--- src/rtl/d_reg_slave.sv ---
// rtl/d_reg_slave.sv - register slave: ID, scratch, GPIO and an optional 64-bit machine timer
// Timer registers (0x0C-0x1C), prescaler and timer_irq exist only when DREG_TIMER_EN is defined.
module d_reg_slave #(
  parameter int XLEN         = 32,
  parameter int PRESCALE_DIV = 4
) (
  input  logic              clk,
  input  logic              rstb,
  input  logic [15:0]       reg_addr,
  input  logic              reg_wr_en,
  input  logic [XLEN/8-1:0] reg_wr_be,
  input  logic [XLEN-1:0]   reg_wr_data,
  input  logic              reg_rd_en,
  output logic [XLEN-1:0]   reg_rd_data,
  output logic              reg_rd_ready,
  output logic [7:0]        gpio_out,
  output logic              timer_irq
);

  localparam logic [31:0] ID_VALUE     = 32'h5852_5631;
  localparam logic [2:0]  OFS_ID       = 3'd0;
  localparam logic [2:0]  OFS_SCRATCH  = 3'd1;
  localparam logic [2:0]  OFS_GPIO     = 3'd2;
  localparam logic [2:0]  OFS_MTIME_LO = 3'd3;
  localparam logic [2:0]  OFS_MTIME_HI = 3'd4;
  localparam logic [2:0]  OFS_CMP_LO   = 3'd5;
  localparam logic [2:0]  OFS_CMP_HI   = 3'd6;
  localparam logic [2:0]  OFS_CTRL     = 3'd7;

  if (XLEN != 32) begin : g_bad_xlen
    $error("d_reg_slave: only XLEN = 32 is supported");
  end
  if (PRESCALE_DIV < 1 || PRESCALE_DIV > 256) begin : g_bad_prescale
    $error("d_reg_slave: PRESCALE_DIV must be 1..256");
  end

  function automatic logic [XLEN-1:0] be_merge(input logic [XLEN-1:0]   old_val,
                                               input logic [XLEN-1:0]   new_val,
                                               input logic [XLEN/8-1:0] be);
    logic [XLEN-1:0] r;
    r = old_val;
    for (int b = 0; b < XLEN/8; b++)
      if (be[b]) r[8*b +: 8] = new_val[8*b +: 8];
    return r;
  endfunction

  // Only the first 32 bytes are mapped; anything with upper address bits set reads 0.
  logic       mapped;
  logic [2:0] idx;
  logic [7:0] wr_hit;
  logic       rd_lo_hit;

  assign mapped    = (reg_addr[15:5] == 11'd0);
  assign idx       = reg_addr[4:2];
  assign rd_lo_hit = reg_rd_en && mapped && (idx == OFS_MTIME_LO);

  always_comb begin
    wr_hit = '0;
    if (reg_wr_en && mapped) wr_hit[idx] = 1'b1;
  end

  logic [XLEN-1:0] scratch_q;
  logic [7:0]      gpio_q;

  always_ff @(posedge clk or negedge rstb) begin
    if (!rstb) begin
      scratch_q <= '0;
      gpio_q    <= '0;
    end else begin
      if (wr_hit[OFS_SCRATCH]) scratch_q <= be_merge(scratch_q, reg_wr_data, reg_wr_be);
      if (wr_hit[OFS_GPIO] && reg_wr_be[0]) gpio_q <= reg_wr_data[7:0];
    end
  end

  assign gpio_out = gpio_q;

`ifdef DREG_TIMER_EN
  localparam int            PW      = (PRESCALE_DIV > 1) ? $clog2(PRESCALE_DIV) : 1;
  localparam logic [PW-1:0] PS_LAST = PW'(PRESCALE_DIV - 1);

  logic [PW-1:0]   presc_q;
  logic [XLEN-1:0] mtime_lo;
  logic [XLEN-1:0] mtime_hi;
  logic [XLEN-1:0] cmp_lo;
  logic [XLEN-1:0] cmp_hi;
  logic [XLEN-1:0] shadow_hi;
  logic [1:0]      ctrl_q;
  logic            mtime_tick;
  logic [63:0]     mtime_inc;
  logic            unused_ok;

  assign mtime_tick = ctrl_q[0] && (presc_q == PS_LAST);
  assign mtime_inc  = {mtime_hi, mtime_lo} + 64'd1;
  assign unused_ok  = ^{reg_addr[1:0], wr_hit[0]};

  always_ff @(posedge clk or negedge rstb) begin
    if (!rstb) begin
      presc_q   <= '0;
      mtime_lo  <= '0;
      mtime_hi  <= '0;
      cmp_lo    <= '1;
      cmp_hi    <= '1;
      shadow_hi <= '0;
      ctrl_q    <= '0;
      timer_irq <= 1'b0;
    end else begin
      if (!ctrl_q[0] || mtime_tick) presc_q <= '0;
      else                          presc_q <= presc_q + 1'b1;

      // A software write to either half wins; the coincident increment is lost.
      if (wr_hit[OFS_MTIME_LO])      mtime_lo <= be_merge(mtime_lo, reg_wr_data, reg_wr_be);
      else if (wr_hit[OFS_MTIME_HI]) mtime_hi <= be_merge(mtime_hi, reg_wr_data, reg_wr_be);
      else if (mtime_tick)           {mtime_hi, mtime_lo} <= mtime_inc;

      if (wr_hit[OFS_CMP_LO]) cmp_lo <= be_merge(cmp_lo, reg_wr_data, reg_wr_be);
      if (wr_hit[OFS_CMP_HI]) cmp_hi <= be_merge(cmp_hi, reg_wr_data, reg_wr_be);
      if (wr_hit[OFS_CTRL] && reg_wr_be[0]) ctrl_q <= reg_wr_data[1:0];

      if (rd_lo_hit) shadow_hi <= mtime_hi;
      timer_irq <= ctrl_q[1] && ({mtime_hi, mtime_lo} >= {cmp_hi, cmp_lo});
    end
  end
`else
  logic unused_ok;
  assign unused_ok = ^{reg_addr[1:0], wr_hit[0], wr_hit[7:3], rd_lo_hit};
  assign timer_irq = 1'b0;
`endif

  logic [XLEN-1:0] rd_mux;

  always_comb begin
    rd_mux = '0;
    if (mapped) begin
      case (idx)
        OFS_ID:       rd_mux = ID_VALUE;
        OFS_SCRATCH:  rd_mux = scratch_q;
        OFS_GPIO:     rd_mux = {{(XLEN-8){1'b0}}, gpio_q};
`ifdef DREG_TIMER_EN
        OFS_MTIME_LO: rd_mux = mtime_lo;
        OFS_MTIME_HI: rd_mux = shadow_hi;
        OFS_CMP_LO:   rd_mux = cmp_lo;
        OFS_CMP_HI:   rd_mux = cmp_hi;
        OFS_CTRL:     rd_mux = {{(XLEN-2){1'b0}}, ctrl_q};
`endif
        default:      rd_mux = '0;
      endcase
    end
  end

  // Read data is sampled from pre-write state, so a same-cycle write is not visible.
  always_ff @(posedge clk or negedge rstb) begin
    if (!rstb) begin
      reg_rd_data  <= '0;
      reg_rd_ready <= 1'b0;
    end else begin
      reg_rd_ready <= reg_rd_en;
      if (reg_rd_en) reg_rd_data <= rd_mux;
    end
  end

endmodule

--- config.mk ---
export PLATFORM = asap7
export DESIGN_NAME = d_reg_slave
export DESIGN_NICKNAME = d
export VERILOG_FILES = /design/src/rtl/d_reg_slave.sv
export SDC_FILE = /design/constraint.sdc
export NUM_CORES = 1
export LEC_CHECK = 0
export BUFFER_PORTS_ARGS = -buffer_cell BUFx3_ASAP7_75t_R
export CORE_MARGIN = 1
export CORE_UTILIZATION = 55
export CORNER = BC
export CTS_CLUSTER_SIZE = 28
export DETAILED_ROUTE_END_ITERATION = 10
export MAX_ROUTING_LAYER = M5
export PLACE_DENSITY = 0.86
export SYNTH_ARGS = -nofsm -noshare
export SYNTH_HDL_FRONTEND = slang
export SYNTH_SLANG_ARGS = --single-unit
export TNS_END_PERCENT = 5
--- constraint.sdc ---
# times in ps, capacitances in fF
create_clock -name clk -period 310 [get_ports clk]
set_clock_uncertainty 20 [all_clocks]
set_input_delay 0 -clock clk [delete_from_list [all_inputs] [get_ports clk]]
set_output_delay 0 -clock clk [all_outputs]
set_load 1 [all_outputs]
======== Yosys cells after proc, flatten, opt, wreduce, memory -nomap -nowiden ========
Cells that the tools add are included.
operators by class
  mux-type cells .......................... 5
  equality and inequality tests ........... 2
  magnitude comparators ................... 2
  reductions and logical operators ........ 9
operators by type and width
  kind                number
  $pmux 32 s3         1
  $mux 32             1
  $logic_not 11->1    1
  $reduce_and 2->1    4
  $lt 3x4->1 const B  1
  $demux 1 s3         1
  $eq 3x1->1 const B  1
  $eq 3x2->1 const B  1
  $ge 3x1->1 const B  1
  $logic_and 1x1->1   3
  $logic_not 3->1     1
  $mux 3              1
  $mux 1              1
storage, ports and cells
  output and inout bits ................... 42
  register bits after elaboration ......... 73

======== Longest topological paths before layout ========
Gate-level depths: netlist of run 1.
  word-level depth ........................ 6
  depth in mapped cells ................... 7

======== Worst setup path after synthesis of run 1 ========
OpenSTA, ideal clock, no wires.
  path kind ............................... input to register
  start ................................... input reg_addr[10]
  end ..................................... register reg_rd_data[19]
  arrival time ............................ 124.4 ps
  stages on the path ...................... 6
  slack ................................... 150.0 ps
  setup time .............................. 15.7 ps
  cell sequence ........................... OR4x1 OR2x2 OR4x1 BUFx6f BUFx12f OAI22x1
on the way
  word-level cells in the longest chain between the ends .. 2
ends and longest elaborated chain
  element                 line  source
  start: declaration      9     input logic [15:0] reg_addr,
  $logic_not 11->1        53    assign mapped = (reg_addr[15:5] == 11'd0);
  $mux 32                 133   if (mapped) begin
  end signal: assignment  157   if (reg_rd_en) reg_rd_data <= rd_mux;
  end: declaration        14    output logic [XLEN-1:0] reg_rd_data,
No other way between the ends.
A chain may end at the register's enable or synchronous reset.

======== Worst setup path in the final report of run 1 ========
  start ................................... input reg_addr[4]
  end ..................................... register reg_rd_data[8]
on the way
  word-level cells in the longest chain between the ends .. 3
ends and longest elaborated chain
  element                             line  source
  $eq 3x2->1 (tied with other cells)  134   case (idx)
  $pmux 32 s3 *                       134
  $mux 32 *                           133
Mark *: on every way between the ends. The rest lies on a longest branch, timed or not.

==> impl_metrics.ini, run 1 <==
[run_status]
status = finished, violations left
violations = hold timing

[timing]
hold_viol = 1
min_period_over_period = 0.660
tns_ps = 0
fmax_mhz = 4890
maxSlewHeadroom = 0.589
whs_ps = -0.275
setup_viol = 0
grt_setup_unrepaired = no
drv_slew = 0
period_minus_slack_ps = 205
tightestPinTransition_ps = 131

[drt]
ant_nets = 0
drt-total-wl_microns = 1860
wl_per_cell_microns = 2.29
drt_iter0_markers = 158
wl_m2_microns = 480
wl_m4_microns = 268
wl_m3_microns = 1010
drc_errors = 0
via_count = 5450
firstDrtPassIters = 4
via_per_inst = 6.70

[global_route]
grt_usage = 0.152
grt_max_degree = 74
grt_pass1_wl_microns = 2030
grt-ovfl-total = 0
grt_pass1_vias = 4163

[floorplan]
core.rowCount = 35
initial_core_util = 0.561
fp.dieW_microns = 11.6
die_height_microns = 11.6
core_region_area_sq_um = 89.8
io_pins = 98
die-area_sq_um = 134

[placed_design]
routabilityCongestion = 0.571
portBuffers = 94
dp_hpwl_microns = 782
postPlaceCellArea_sq_um = 62.4

[final_layout]
nNetsFinal = 794
drive_gt1_frac = 0.542
n_antenna_cell = 0
final_cell_area_sq_um = 81.9
nFillCells = 244
syn_to_final_growth_pct = 62.5

[power_and_ir_drop]
power_density_nw_per_um2 = 6910
swShare = 0.349
p_int_uw = 369
p_leak_uw = 0.0455
pwr-share-clk = 0.446
seqPwrFrac = 0.359
combPwrFrac = 0.195
ir_drop_mv = 3.10
power_switching_uw = 198

[synthesis]
netlist_instances = 335
netlist.area_leader.share = 0.549
syn_area_per_cell_sq_um = 0.151
ys_types = 26
yosysTopAreaCell = DFFASRHQNx1
yosysWarnings = 1
ys_seq_area_frac = 0.549
synth_area_leaders = DFFASRHQNx1 55%, OA21x2 8.1%, INVx1 6.8%, OAI22x1 6.1%, AO21x1 5.9%
synth-seq-cells = 73
syn_area_sq_um = 50.4

[worst_setup_path]
worst_setup_path_start_kind = input port
rrSetupSlack_ps = 130
slowest_delay_ps = 77
worstReg2RegEnd = reg_rd_data[0]
worstPathCellList = BUFx2 > BUFx2 > BUFx3 > BUFx2 > NOR2x1 > BUFx2 > NAND2x2 > OR4x1 > OAI22x1
timing.rr.start = gpio_out[0]
slowest_stage = OR4x1
cp_num_buf_inv = 5
crit_family = simple AND/OR/NAND/NOR gates
endpoint_kind = register
crit_arrival_ps = 218
critPathKind = in2reg
worst_path_most_repeated_cell = BUFx2
crit_fanout = 15
r2r_cells = 5
worstPathRequired_ps = 323

[cts]
clkSinkCount = 73
clock_latency_ps = 49
clock_path_buffers = 2
htree_levels = 3
cts_buffers = 9
cts_tree = built
cts_setup_buffers = 0
cts_root_buffer = BUFx2
cts.clk_slew.worst_paths_ps = 30

[worst_hold_path]
hp-start = reg_rd_en
holdPathEnd = reg_rd_ready
hold_depth = 5
hold_class = in2reg

[run]
max_cap_viol_count = 0
## state kept, by name (all words and copies together), names as in the netlist
register and cells:
reg_rd_ready 1, scratch_q 32, reg_rd_data 32, gpio_out 8
## worst max-delay path by stage
stage	startpoint	endpoint	slack [ps]	cells past startpoint
2_1_floorplan	reg_addr[10]	reg_rd_data[19]	150	6
3_3_place_gp	reg_addr[10]	reg_rd_data[21]	106	5
3_5_place_dp	reg_addr[10]	reg_rd_data[8]	104	5
4_1_cts	gpio_out[0]	reg_rd_data[0]	151	4
5_1_grt	reg_addr[4]	reg_rd_data[8]	105	9
6_report	reg_addr[4]	reg_rd_data[8]	105	9
## metal layers
| layer | track usage | vias to the layer above | part of all wire |
|---|---|---|---|
| M6 | - | 0 | 0 |
| M1 | - | 1836 | - |
| M7 | - | - | 0 |
| M5 | 0.0459 | 0 | 0.052 |
| M3 | 0.249 | 712 | 0.54 |
| M4 | 0.0291 | 110 | 0.14 |
| M2 | 0.247 | 2792 | 0.26 |
## kinds of logic (layout without fill, tap and decap cells)
group                  count (synthesis)  count (layout)  share of synthesized area
flip-flops                            73              73                      0.549
AO/OA/AOI/OAI                        121             121                      0.266
other                                  2              74                    0.00174
AND/OR/NAND/NOR                       44              44                     0.0836
buffers and inverters                 95             431                      0.100
## layout by cell type (no fill, tap or decap)
master        instances
INVx4                 1
OAI21x1               9
AND3x1                2
NAND2x1              14
BUFx3                96
BUFx2               249
OR4x2                 1
INVx1                78
AND5x1                4
AOI21x1               1
BUFx8                 2
NOR3x1                1
DFFASRHQNx1          73
BUFx12                2
CKINVDCx5p33          1
AND2x2                2
NOR2x1                2
OA22x2                1
OA21x2               40
OR3x1                 6
INVx3                 1
OR4x1                 6
AO21x1               34
OAI22x1              21
TIEHIx1              73
TIELOx1               1
NAND2x2               1
AO22x1               15
INVx5                 1
OR2x2                 5
## Yosys cell counts (all sizes together)
| library cell | count |
|---|---|
| AO22 | 15 |
| AND2 | 2 |
| NOR3 | 1 |
| INV | 78 |
| AO21 | 34 |
| TIELO | 1 |
| OR4 | 7 |
| OR2 | 5 |
| TIEHI | 1 |
| OAI22 | 21 |
| OR3 | 6 |
| OA21 | 40 |
| AOI21 | 1 |
| OA22 | 1 |
| NOR2 | 2 |
| NAND2 | 15 |
| OAI21 | 9 |
| AND3 | 2 |
| BUF | 17 |
| DFFASRHQN | 73 |
| AND5 | 4 |
## worst register-to-register path, stage by stage (launching register included)
cell         delay, ps
DFFASRHQNx1         57
AND2x2              23
OR4x1               26
OA22x2              19
BUFx2               15
OAI21x1              6
## area by class of cell
cell class                      instances  area, sq um  area share
Multi-Input combinational cell        165         17.6       0.215
Clock inverter                          4        0.583     0.00712
Tie cell                               74         3.24      0.0395
Timing Repair Buffer                  337         26.1       0.318
Inverter                               78         3.41      0.0416
Tap cell                               70         2.04      0.0249
Clock buffer                           12         1.30      0.0158
Sequential cell                        73         27.7       0.338
## repair_timing
action,CTS,global route
hold buffers,118,123
gates resized for setup,0,0
endpoints found under the hold margin,146,146
## power by group through the flow
stage                     registers, uW  logic [uW]  clock network [uW]
after floorplan                     210        25.0                   0
after global placement              210        54.4                   0
after detailed placement            210        54.9                   0
after CTS                           203        77.5                 243
after global routing                203         113                 258
final                               203         110                 253
## stage by stage
step                      worst slack (ps)  instances  total power, uW   util  hold WS [ps]
after floorplan                        150        407              235      -         -36.9
after global placement                 106        556              265  0.694         -4.50
after detailed placement               104        556              265  0.694         -4.43
after CTS                              151        690              524  0.811         -55.7
after global routing                   105        813              575  0.912         0.925
final                                  105        813              566  0.912        -0.275
Note: power is estimated with default switching activity, not from simulation.
==> run 2, diff against run 1 <==
--- a/config.mk
+++ b/config.mk
@@ -7,12 +7,12 @@
 export LEC_CHECK = 0
 export BUFFER_PORTS_ARGS = -buffer_cell BUFx3_ASAP7_75t_R
 export CORE_MARGIN = 1
-export CORE_UTILIZATION = 55
+export CORE_UTILIZATION = 54
 export CORNER = BC
 export CTS_CLUSTER_SIZE = 28
 export DETAILED_ROUTE_END_ITERATION = 10
 export MAX_ROUTING_LAYER = M5
-export PLACE_DENSITY = 0.86
+export PLACE_DENSITY = 0.84
 export SYNTH_ARGS = -nofsm -noshare
 export SYNTH_HDL_FRONTEND = slang
 export SYNTH_SLANG_ARGS = --single-unit
==> constraint.sdc (replaced) <==
# times in ps, capacitances in fF
create_clock -name clk -period 210 [get_ports clk]
set_clock_uncertainty 20 [all_clocks]
set_input_delay 0 -clock clk [delete_from_list [all_inputs] [get_ports clk]]
set_output_delay 0 -clock clk [all_outputs]
set_load 1 [all_outputs]
==> impl_metrics.ini, run 2 (synthesis gave the netlist of run 1 again) <==
[worst_hold_path]
hp-start = reg_wr_be[1]
holdPathEnd = scratch_q[15]
hold_depth = 6
hold_class = in2reg

[worst_setup_path]
worstPathRequired_ps = 235
critPathKind = in2reg
worstReg2RegEnd = reg_rd_data[0]
worst_setup_path_start_kind = input port
timing.rr.start = gpio_out[0]
crit_arrival_ps = 230
rrSetupSlack_ps = 19
crit_fanout = 11
endpoint_kind = register
r2r_cells = 6

[run]
max_cap_viol_count = 0

[floorplan]
die_height_microns = 11.7
fp.dieW_microns = 11.7
core.rowCount = 35
io_pins = 98
core_region_area_sq_um = 90.8
initial_core_util = 0.555
die-area_sq_um = 136

[run_status]
status = finished clean

[timing]
tns_ps = 0
grt_setup_unrepaired = no
setup_viol = 0
drv_slew = 0
hold_viol = 0
period_minus_slack_ps = 205
fmax_mhz = 4870
maxSlewHeadroom = 0.538
tightestPinTransition_ps = 148
min_period_over_period = 0.978

[global_route]
grt_usage = 0.146
grt.busiest_layer = M2
grt_util_m2 = 0.239
use_m3 = 0.234
grt_pass1_wl_microns = 1950
grt_pass1_vias = 4045
grt-ovfl-total = 0
grt_max_degree = 74
use_m4 = 0.0281

[cts]
cts_resized = 0
clock_latency_ps = 50
htree_levels = 3
clock_path_buffers = 2
holdBufCountCts = 118
cts_buffers = 9
cts.clk_slew.worst_paths_ps = 35
cts_setup_buffers = 0
clkSinkCount = 73
cts_root_buffer = BUFx2
cts_tree = built

[final_layout]
multi_input_area_sq_um = 17.6
nNetsFinal = 810
syn_to_final_growth_pct = 64.9
drive_gt1_frac = 0.552
fin_util = 0.916
fin_cells = 829
nFillCells = 244
final_cell_mix = 260 x BUFx2, 101 x BUFx3, 78 x INVx1
final_cell_area_sq_um = 83.2
mostFrequentLayoutCell = BUFx2
n_antenna_cell = 0
register_area_sq_um = 27.7

[drt]
via_count = 5334
drt-total-wl_microns = 1790
via_per_inst = 6.43
firstDrtPassIters = 4
drt_iter0_markers = 80
drc_errors = 0
wl_per_cell_microns = 2.16
ant_nets = 0

[power_and_ir_drop]
ir_drop_mv = 5.25
power_density_nw_per_um2 = 10100
finalPower_uw = 837
p_leak_uw = 0.0466

[placed_design]
place_inst = 561
routabilityCongestion = 0.571
dp_hpwl_microns = 796
portBuffers = 94
postPlaceCellArea_sq_um = 62.8
==> run 2: final cells by class <==
type                    count  share of cell area
tie cells                  74              0.0389
multi-input cells         165               0.212
flip-flops and latches     73               0.333
clock inverters             4             0.00701
well taps                  70              0.0245
repair buffers            353               0.328
inverters                  78              0.0410
clock buffers              12              0.0156
==> run 2: where the power goes <==
group	leakage [uW]	switching [uW]	total (uW)	internal, uW
sequential	0.00751	0.422	300	300
combinational	0.0378	76.2	164	87.9
clock	0.00129	214	372	158
total	0.0466	291	837	546
==> run 2: worst max path at each step <==
| stage | from | end | cells past startpoint |
|---|---|---|---|
| floorplan | reg_addr[10] | reg_rd_data[19] | 6 |
| global placement | reg_addr[10] | gpio_out[6] | 5 |
| detailed placement | reg_addr[10] | reg_rd_data[31] | 6 |
| CTS | gpio_out[0] | reg_rd_data[0] | 4 |
| global route | reg_addr[2] | gpio_out[2] | 10 |
| finish | reg_addr[2] | gpio_out[7] | 10 |
==> run 2: through the flow <==
| step | hold slack (ps) | worst slack (ps) |
|---|---|---|
| after floorplan | -36.9 | 50.0 |
| after global placement | -7.02 | 33.2 |
| after detailed placement | -6.87 | 31.1 |
| after CTS | -56.1 | 51.4 |
| after global routing | 1.64 | 6.00 |
| final | 2.92 | 4.64 |
==> run 2: layer usage <==
metal  routed length (microns)  share of wire
M2                         477           0.27
M3                         972           0.54
M4                         219           0.12
M5                         124          0.069
M6                           0              0
M7                           0              0
==> run 2: critical path: stages <==
cell    delay [ps]
BUFx2           11
BUFx2           13
BUFx2           13
BUFx3           16
BUFx2           26
OR2x2           24
OR4x2           53
OR2x2           33
OA21x2          21
BUFx2           13
